**src/rtl/ps2_scancode_decoder.sv**
```systemverilog
// PS/2 Set-2 scancode decoder: removes E0/F0 prefixes and queues one
// {code, extended, released} event per key action in a small FWFT FIFO.
module ps2_scancode_decoder #(
  parameter int unsigned FIFO_DEPTH     = 4,
  parameter int unsigned TIMEOUT_CYCLES = 100000
) (
  input  logic                          clock,
  input  logic                          reset,
  input  logic [7:0]                    scancode,
  input  logic                          scancode_valid,
  output logic [7:0]                    event_code,
  output logic                          event_extended,
  output logic                          event_released,
  output logic                          event_valid,
  input  logic                          event_ready,
  output logic [$clog2(FIFO_DEPTH):0]   fifo_count,
  output logic                          pending,
  output logic                          overflow
);

  localparam int unsigned AW = $clog2(FIFO_DEPTH);
  localparam int unsigned CW = AW + 1;
  localparam int unsigned TW = $clog2(TIMEOUT_CYCLES + 1);
  localparam logic [TW-1:0] TO_LAST  = TW'(TIMEOUT_CYCLES - 1);
  localparam logic [CW-1:0] CNT_FULL = CW'(FIFO_DEPTH);

  typedef enum logic [1:0] {
    IDLE     = 2'd0,
    GOT_E0   = 2'd1,
    GOT_F0   = 2'd2,
    GOT_E0F0 = 2'd3
  } state_t;

  state_t          state, next_state;
  logic [TW-1:0]   to_cnt;
  logic            emit, emit_ext, emit_rel;
  logic            filtered;

  logic [9:0]      mem [FIFO_DEPTH];
  logic [AW-1:0]   wr_ptr, rd_ptr;
  logic            full, push, pop, push_ok;

  // Bytes that carry no key information (acks, self-test, errors, Pause lead-in)
  always_comb begin
    filtered = 1'b0;
    case (scancode)
      8'h00, 8'hAA, 8'hE1, 8'hEE, 8'hFA, 8'hFC, 8'hFE, 8'hFF: filtered = 1'b1;
      default: filtered = 1'b0;
    endcase
  end

  // Prefix FSM next-state and event generation
  always_comb begin
    next_state = state;
    emit       = 1'b0;
    emit_ext   = 1'b0;
    emit_rel   = 1'b0;
    if (scancode_valid) begin
      if (filtered) begin
        next_state = IDLE;
      end else if (scancode == 8'hE0) begin
        next_state = GOT_E0;
      end else if (scancode == 8'hF0) begin
        next_state = (state == GOT_E0) ? GOT_E0F0 : GOT_F0;
      end else begin
        next_state = IDLE;
        emit       = 1'b1;
        emit_ext   = (state == GOT_E0) || (state == GOT_E0F0);
        emit_rel   = (state == GOT_F0) || (state == GOT_E0F0);
      end
    end else if ((state != IDLE) && (to_cnt == TO_LAST)) begin
      next_state = IDLE;
    end
  end

  // State, pending flag and prefix timeout counter
  always_ff @(posedge clock) begin
    if (reset) begin
      state   <= IDLE;
      pending <= 1'b0;
      to_cnt  <= '0;
    end else begin
      state   <= next_state;
      pending <= (next_state != IDLE);
      if (scancode_valid || (state == IDLE)) to_cnt <= '0;
      else                                   to_cnt <= to_cnt + 1'b1;
    end
  end

  assign full    = (fifo_count == CNT_FULL);
  assign push    = emit;
  assign pop     = event_valid & event_ready;
  // A full FIFO still accepts a push when the head leaves in the same cycle
  assign push_ok = push & (~full | pop);

  // Event storage (no reset needed: reads are gated by event_valid)
  always_ff @(posedge clock) begin
    if (!reset && push_ok) mem[wr_ptr] <= {scancode, emit_ext, emit_rel};
  end

  // FIFO pointers, occupancy and sticky overflow
  always_ff @(posedge clock) begin
    if (reset) begin
      wr_ptr     <= '0;
      rd_ptr     <= '0;
      fifo_count <= '0;
      overflow   <= 1'b0;
    end else begin
      if (push_ok) wr_ptr <= wr_ptr + 1'b1;
      if (pop)     rd_ptr <= rd_ptr + 1'b1;
      if (push && !push_ok) overflow <= 1'b1;
      case ({push_ok, pop})
        2'b10:   fifo_count <= fifo_count + 1'b1;
        2'b01:   fifo_count <= fifo_count - 1'b1;
        default: fifo_count <= fifo_count;
      endcase
    end
  end

  // Head presentation, forced to zero while empty
  always_comb begin
    event_valid = (fifo_count != '0);
    if (event_valid) {event_code, event_extended, event_released} = mem[rd_ptr];
    else             {event_code, event_extended, event_released} = '0;
  end

endmodule

```
**config.mk**
```make
export PLATFORM = ihp-sg13g2
export DESIGN_NAME = ps2_scancode_decoder
export DESIGN_NICKNAME = d
export VERILOG_FILES = /design/src/rtl/ps2_scancode_decoder.sv
export SDC_FILE = /design/constraint.sdc
export NUM_CORES = 1
export LEC_CHECK = 0
export BUFFER_PORTS_ARGS = -buffer_cell sg13g2_buf_1
export CORE_AREA = 22 22 157 160
export DETAILED_ROUTE_END_ITERATION = 8
export DIE_AREA = 0 0 179 182
export GPL_TIMING_DRIVEN = 0
export PLACE_DENSITY = 0.59
export SLEW_MARGIN = 10
export SYNTH_ARGS = -nofsm -noshare
export SYNTH_HDL_FRONTEND = slang
export SYNTH_SLANG_ARGS = --single-unit
export TNS_END_PERCENT = 100
```
**constraint.sdc**
```tcl
create_clock -name clock -period 2.1 [get_ports clock]
set_input_delay 0.315 -clock clock [delete_from_list [all_inputs] [get_ports clock]]
set_output_delay 0.315 -clock clock [all_outputs]
set_load 0.05 [all_outputs]
```
==> metrics, run 1 <==
status finished with violations; failing checks max-fanout violations; cts bufs inserted 17; area delta synth->final 20.09%; Die ar. between 30000 and 40000 sq um; port bufs 25; routed len/inst 23.47 microns; postcts setup bufs 0; via count 2381; fin. max-slew vios 0; Core Util, Final 0.4078; initial drt markers 56; share of layout cells above drive strength 1 0.06682; power density cells 458.3 nW/um^2; RSZ-0062 raised after global routing false; design area 7484 sq um; row count 36; Synth cell types 30; Worst R2R Start fifo_count[0]; max-fanout violation count 1; Antenna Cells 0; total grt overflow 0; CTS Hold Bufs 0; leakage 0.7102 uW; tap cell count 0; RePlAce Congestion between 0.4 and 0.5; HP Class input pin to flip-flop; most common cell in the netlist dfrbpq_1; wire length of the first global-routing pass around 16 mm; Fillers 1128; worst-path maximum fanout 8; CTS Root Cell buf_4; achievable frequency 0.5144 GHz; Fin. Hold Viols 0; Synth warnings 1; Max transition margin 0.8338; Worst Skew 0.008787 ns; vias in the first global route 2600; Peak VDD IR ~6.2 mV; drt pass-1 iters 4; CP required between 1.5 and 2 ns; final net count 438; I/O Pins 28; final wirelength 10.19 mm; Most used DFF post-synth dfrbpq_1; crit share post-route 0.9257; chip height 182 microns; Mapped Area 6232 sq um; cell taking the most area after synthesis dfrbpq_1; die width 179 microns; CTS max path bufs 2; Reg clk slew, reported paths ~0.030 ns; CP Launch Type flip-flop; Antenna Violating Nets Remaining 0; Max Cap Viol 0; Initial Util 0.3396; most frequent cells after synthesis dfrbpq_1 (70), mux2_1 (40), nor2_1 (35), xnor2_1 (13); Yosys top cell area share 0.5502; Slew @ Worst Pin approximately 0.42 ns; initial antenna violation count 0; core area 18350 sq um; Sum Neg Setup Slack 0 ns; top post-synthesis cells by area dfrbpq_1 (55%), mux2_1 (12%), mux4_1 (6.1%), nor2_1 (4.1%), xnor2_1 (3.0%); critical path type flip-flop to output port; FF+latch count, synth 70; overall power 3430 uW; hold_sp scancode[1]; largest net degree at the start of global routing 17; HPWL after detailed placement 7.686 mm; Post-Syn Instances a little under 300; CTS resizes 0; Final setup viols 0; critical path endpoint category output port; Final Critical Period 1.944 ns; Post-DP Area 7031 sq um; TritonCTS clock tree done; vias per cell 5.486; Seq/Total Area, Yosys 0.5502; Worst Path Arrival 1.63 ns; GRT Overall Usage 0.04459; CTS sink cnt 70; Clock Latency Late Sink approximately 0.33 ns; # DRC 0; Syn Area/Cell 20.98 sq um; H-tree levels 4
-- state kept, by name, indices dropped and copies added (netlist names), named ones only --
register    flops
fifo_count      3
mem            40
overflow        1
pending         1
rd_ptr          2
state           2
to_cnt         17
wr_ptr          2
-- path summary, 6_finish.rpt --
kind                   endpoint  slack, ns  cells after the start
hold / removal        mem[3][3]       0.18                      2
setup / recovery  event_code[4]       0.16                      5
hold reg to reg        overflow       0.28                      2
setup reg to reg      mem[1][5]       0.49                      9
-- layout by cell type (no fill, tap or decap), drive strengths merged --
master	n
mux4	10
tiehi	70
xor2	9
nor4	9
nor3	8
o21ai	6
a221oi	1
a21o	1
a21oi	9
and4	2
dfrbpq	70
or2	3
mux2	40
a22oi	3
and3	2
and2	5
nand2b	4
inv	21
xnor2	13
nand3	11
nand4	6
nor2b	10
nor2	37
nand3b	1
buf	74
nand2	9
-- per-layer routing --
metal   global-route usage  wire (microns)  vias up
Metal5                   0               0        -
Metal4                   0              45        0
Metal3             0.07608            4763       13
Metal2              0.1051            5379     1069
Metal1                   -               -     1299
-- critical path, cell delays in order (launching register included) --
cell and delay, ns:
dfrbpq_1 0.17, buf_1 0.14, buf_1 0.38, mux4_1 0.26
nor2b_1 0.12, buf_1 0.23
-- power by group --
part	total [uW]	internal [uW]	switching [uW]
combinational	347	195	152
sequential	2120	2060	61.1
clock	966	587	378
total	3430	2840	591
-- through the flow --
stage / hold slack (ns) / cells / setup WS, ns
after global placement: 0.2797 / 391 / 0.3661
after CTS: 0.1685 / 434 / 0.1114
after floorplan: 0.2686 / 366 / 0.6658
final: 0.1844 / 434 / 0.1561
after global routing: 0.1600 / 434 / 0.03106
after detailed placement: 0.2841 / 407 / -0.1371
-- kinds of logic after synthesis --
family	count (synthesis)	share of synthesized area
multiplexers	50	0.1776
flip-flops	70	0.5502
AND/OR/NAND/NOR	107	0.1526
other	1	0.001165
AO/OA/AOI/OAI	20	0.03142
XOR/XNOR	22	0.05124
buffers and inverters	27	0.03581
-- layout make-up --
cell class	instances	area, sq um	share of cell area
multi-input cells	199	2580	0.3447
clock buffers	17	391.9	0.05236
plain buffers	16	163.3	0.02182
repair buffers	41	297.6	0.03976
tie cells	70	508.0	0.06788
flip-flops and latches	70	3429	0.4582
inverters	11	59.88	0.008000
clock inverters	10	54.43	0.007273
Note: power is estimated with default switching activity, not from simulation.
==> run 2, diff against run 1 <==
--- a/config.mk
+++ b/config.mk
@@ -11,6 +11,7 @@
 export DIE_AREA = 0 0 179 182
 export GPL_TIMING_DRIVEN = 0
 export PLACE_DENSITY = 0.59
+export RECOVER_POWER = 100
 export SLEW_MARGIN = 10
 export SYNTH_ARGS = -nofsm -noshare
 export SYNTH_HDL_FRONTEND = slang
==> metrics, run 2 (synthesized netlist as in run 1, its figures left out) <==
status finished with violations; failing checks max-fanout violations; Top reg by flops mem; GRT Overall Usage 0.04459 (unchanged); Max transition margin 0.8338 (about the same); Reg clk slew, reported paths 0.03 ns (about the same); largest net degree at the start of global routing 17 (unchanged); CTS sink cnt 70 (unchanged); final wirelength 10.18 mm (about the same); Bufs and invs on worst path 3 (unchanged); post-layout worst setup margin 0.1565 ns (+0.0004580 ns); Slew @ Worst Pin 0.4167 ns (+0.00005865 ns); worst-path maximum fanout 8 (unchanged); worst path cell trace buf_1 > buf_1 > mux4_1 > nor2b_1 > buf_1; vias in the first global route 2600 (unchanged); via count 2386 (+0.21%); CTS Root Cell buf_4; RePlAce Congestion 0.4809 (unchanged); critical path endpoint category output port; I/O Pins 28 (unchanged); biggest registers after layout mem x40, to_cnt x17, fifo_count x3; cell family with most CP delay buffers and inverters; RSZ-0062 raised after global routing false; share of layout cells above drive strength 1 0.05069 (-0.01613); initial drt markers 55 (-1.8%); wire length of the first global-routing pass 16.19 mm (unchanged); drt pass-1 iters 4 (unchanged); total grt overflow 0 (unchanged); Max Cap Viol 0 (unchanged); Worst path max stage delay 0.38 ns (about the same); die width 179 microns (unchanged); vias per cell 5.498 (+0.21%); Slowest-stage cell, CP buf_1; core area 18350 sq um (unchanged); Clock Latency Late Sink 0.33 ns (about the same); cts bufs inserted 17 (unchanged); Antenna Cells 0 (unchanged); routed len/inst 23.46 microns (about the same); chip height 182 microns (unchanged); Core Util, Final 0.4060 (-0.001779); # DRC 0 (unchanged); leakage 0.7109 uW (+0.10%); H-tree levels 4 (unchanged); Initial Util 0.3396 (unchanged); CTS max path bufs 2 (unchanged); Fin. Hold Viols 0 (unchanged); port bufs 25 (unchanged); HP Class input pin to flip-flop; Largest register FFs 40 (unchanged); crit share post-route 0.9255 (about the same); HPWL after detailed placement 7.686 mm (unchanged); Worst Path Arrival 1.63 ns (about the same); row count 36 (unchanged); fin. max-slew vios 0 (unchanged); Sum Neg Setup Slack 0 ns (unchanged); Final Critical Period 1.943 ns (-0.0004580 ns); critical path type flip-flop to output port; design area 7452 sq um (-0.44%); Most common cell on crit path buf_1; achievable frequency 0.5145 GHz (about the same); CP Launch Type flip-flop; DP Worst Slack -0.1371 ns (unchanged); postcts setup bufs 0 (unchanged); area delta synth->final 19.56%; initial antenna violation count 0 (unchanged); CP required 1.78 ns (about the same); overall power 3428 uW (about the same); Post-DP Area 7031 sq um (unchanged); Fillers 1133 (+0.44%); max-fanout violation count 1 (unchanged); Die ar. 32580 sq um (unchanged); most frequent cells in the layout dfrbpq_1 (70), tiehi (70), buf_1 (53); Antenna Violating Nets Remaining 0 (unchanged); tap cell count 0 (unchanged); power density cells 460.0 nW/um^2 (+0.37%); Worst Skew 0.008402 ns (-0.0003853 ns); TritonCTS clock tree done; Peak VDD IR 6.242 mV (-0.12%); final net count 438 (unchanged); Final setup viols 0 (unchanged)
[run 2: cell count changes in the layout (fill, tap and decap cells not counted)]
cell,delta
nor2_2,-2
nor3_2,-1
nor3_1,+1
buf_4,-2
buf_1,+4
nor2_1,+2
buf_2,-2
[run 2: repair_timing]
item / CTS / global route
gates resized for setup: 0 / 1
hold buffers: 0 / 0
endpoints found under the setup margin: 0 / 5
[run 2: final cells by class]
| type | count | area, sq um | share of cell area |
|---|---|---|---|
| Buffer | 16 | 145.2 | 0.01948 |
| Clock buffer | 17 | 391.9 | 0.05259 |
| Clock inverter | 10 | 54.43 | 0.007305 |
| Inverter | 11 | 59.88 | 0.008035 |
| Multi-Input combinational cell | 199 | 2566 | 0.3443 |
| Sequential cell | 70 | 3429 | 0.4602 |
| Tie cell | 70 | 508.0 | 0.06818 |
| Timing Repair Buffer | 41 | 297.6 | 0.03993 |
[run 2: power by group]
group          total [uW]  switching, uW  internal (uW)
registers            2120           60.9           2060
clock network         965            377            587
logic                 345            151            194
[run 2: through the flow]
stage	cells	hold WS, ns
2_1_floorplan	366	0.2686
3_3_place_gp	391	0.2797
3_5_place_dp	407	0.2841
4_1_cts	434	0.1685
5_1_grt	434	0.1600
6_report	434	0.1848
[run 2: final timing paths]
| path | slack [ns] | to | startpoint | cells past startpoint |
|---|---|---|---|---|
| max | 0.16 | event_code[4] | flip-flop | 5 |
| min | 0.18 | mem[3][3] | scancode[1] | 2 |
| max reg2reg | 0.41 | mem[1][5] | fifo_count[0] | 9 |
| min reg2reg | 0.28 | overflow | overflow | 2 |
[run 2: per-layer routing]
| layer | wire length [microns] | GRT usage | share of wire | up-vias |
|---|---|---|---|---|
| Metal4 | 38 | 0 | 0.0037 | 0 |
| Metal5 | 0 | 0 | 0 | - |
| Metal3 | 4750 | 0.07608 | 0.47 | 16 |
| Metal2 | 5393 | 0.1051 | 0.53 | 1071 |
| Metal1 | - | - | - | 1299 |
==> run 3, diff against run 2 <==
--- a/config.mk
+++ b/config.mk
@@ -12,6 +12,7 @@
 export GPL_TIMING_DRIVEN = 0
 export PLACE_DENSITY = 0.59
 export RECOVER_POWER = 100
+export SETUP_SLACK_MARGIN = 0.5
 export SLEW_MARGIN = 10
 export SYNTH_ARGS = -nofsm -noshare
 export SYNTH_HDL_FRONTEND = slang
==> metrics, run 3 (synthesized netlist as in run 1, its figures left out) <==
CTS Hold Bufs 0 (unchanged); Final Critical Period 1.719 ns (-0.2245 ns); core area 18350 sq um (unchanged); Peak VDD IR 6.648 mV (+6.5%); most frequent cells in the layout dfrbpq_1 (70), tiehi (70), buf_1 (45); wire length of the first global-routing pass 16.27 mm (+0.54%); Most common cell on crit path buf_1; overall power 3461 uW (+0.96%); Largest register FFs 40 (unchanged); CP required 1.78 ns (about the same); vias per cell 5.416 (-1.5%); Clock Latency Late Sink 0.33 ns (about the same); largest net degree at the start of global routing 17 (unchanged); end of the worst register-to-register path mem[3][8]; Top reg by flops mem; routed len/inst 23.33 microns (-0.57%); CTS sink cnt 70 (unchanged); Fillers 1117 (-1.4%); share of layout cells above drive strength 1 0.09172 (+0.04103); initial drt markers 54 (-1.8%); Final setup viols 0 (unchanged); power density cells 448.6 nW/um^2 (-2.5%); RSZ-0062 raised after global routing true; Antenna Cells 0 (unchanged); Antenna Violating Nets Remaining 0 (unchanged); Reg clk slew, reported paths 0.03 ns (about the same); hold path cells 2 (unchanged); status finished with violations; initial antenna violation count 0 (unchanged); Max Cap Viol 0 (unchanged); vias in the first global route 2616 (+0.62%); hold_sp scancode[3]; worst r2r path cells 9 (unchanged); via count 2421 (+1.5%); failing checks max-fanout violations; # DRC 0 (unchanged); worst path cell trace buf_1 > buf_1 > nor3_1 > buf_1 > buf_8 > nor2b_1 > buf_4; CP Launch Type flip-flop; row count 36 (unchanged); tap cell count 0 (unchanged); Hold Path End mem[3][5]; port bufs 25 (unchanged); critical path endpoint category output port; R2R Setup Slk 0.56 ns (+0.15 ns); total grt overflow 0 (unchanged); Fin. Hold Viols 0 (unchanged); achievable frequency 0.5818 GHz (+13%); Slowest-stage cell, CP nor3_1; CTS max path bufs 2 (unchanged); crit share post-route 0.8185 (-0.1069); cts bufs inserted 17 (unchanged); CTS Root Cell buf_4; Max transition margin 0.8730 (+0.03921); I/O Pins 28 (unchanged); post-layout worst setup margin 0.3811 ns (+0.2245 ns); GRT Overall Usage 0.04493 (+0.0003350); Worst path max stage delay 0.23 ns (-0.15 ns); fin. max-slew vios 0 (unchanged); worst-path maximum fanout 8 (unchanged); Initial Util 0.3396 (unchanged); final net count 451 (+3.0%); H-tree levels 4 (unchanged); chip height 182 microns (unchanged); RePlAce Congestion 0.4809 (unchanged); TritonCTS clock tree done; Worst R2R Start fifo_count[1]; max-fanout violation count 1 (unchanged); die width 179 microns (unchanged); Worst Skew 0.007535 ns (-0.0008666 ns); critical path type flip-flop to output port; final wirelength 10.43 mm (+2.4%); biggest registers after layout mem x40, to_cnt x17, fifo_count x3; Worst Path Arrival 1.40 ns (-0.23 ns); Die ar. 32580 sq um (unchanged); leakage 0.7020 uW (-1.3%); HP Class input pin to flip-flop; DP Worst Slack -0.1371 ns (unchanged); drt pass-1 iters 4 (unchanged); area delta synth->final 23.78%; HPWL after detailed placement 7.686 mm (unchanged); Slew @ Worst Pin 0.3184 ns (-0.09831 ns)
run 3: changes by cell type in the layout (fill, tap and decap cells not counted), sizes merged:
cell         before  now
buf              74   86
dlygate4sd2       0    1
run 3: stage by stage:
step	hold slack [ns]	area (sq um)	std cells	setup TNS (ns)	util
2_1_floorplan	0.2686	6733	366	0	-
3_3_place_gp	0.2797	6915	391	0	0.3767
3_5_place_dp	0.2841	7031	407	-1.306	0.3831
4_1_cts	0.1685	7619	436	0	0.4151
5_1_grt	0.1607	7715	447	0	0.4203
6_report	0.1918	7715	447	0	0.4203
run 3: worst max path at each step:
| stage | start | to | slack, ns |
|---|---|---|---|
| 2_1_floorplan | scancode[4] | mem[1][0] | 0.67 |
| 6_report | fifo_count[1] | event_code[4] | 0.38 |
| 4_1_cts | fifo_count[1] | event_code[4] | 0.49 |
| 3_5_place_dp | scancode[4] | mem[0][1] | -0.14 |
| 3_3_place_gp | scancode[7] | mem[0][4] | 0.37 |
| 5_1_grt | fifo_count[1] | event_code[4] | 0.26 |
run 3: final cells by class:
cell class	instances	area (sq um)	area share
plain buffers	16	148.8	0.01929
clock buffers	17	391.9	0.05080
clock inverters	10	54.43	0.007056
inverters	11	59.88	0.007761
multi-input cells	199	2558	0.3316
flip-flops and latches	70	3429	0.4445
tie cells	70	508.0	0.06585
repair buffers	54	564.3	0.07314
run 3: critical path, delay by kind of cell, from the launching register on:
| kind | cells | cell delay [ns] |
|---|---|---|
| flip-flops | 1 | 0.17 |
| AND/OR/NAND/NOR | 2 | 0.28 |
| buffers and inverters | 5 | 0.62 |
run 3: per-layer routing:
metal	vias to the layer above	wire length, microns	track usage
Metal3	12	4799	0.07641
Metal1	1320	-	-
Metal2	1089	5564	0.1062
Metal4	0	63	0
Metal5	-	0	0
run 3: timing repair:
action                                  in CTS  in global routing
gates resized for setup                     37                 15
endpoints found under the setup margin      42                 43
pin swaps                                    2                  6
setup buffers                                2                 11
run 3: where the power goes:
group | internal [uW] | total, uW | switching, uW
Combinational | 222 | 379 | 157
Clock | 587 | 964 | 376
Sequential | 2060 | 2120 | 61.1
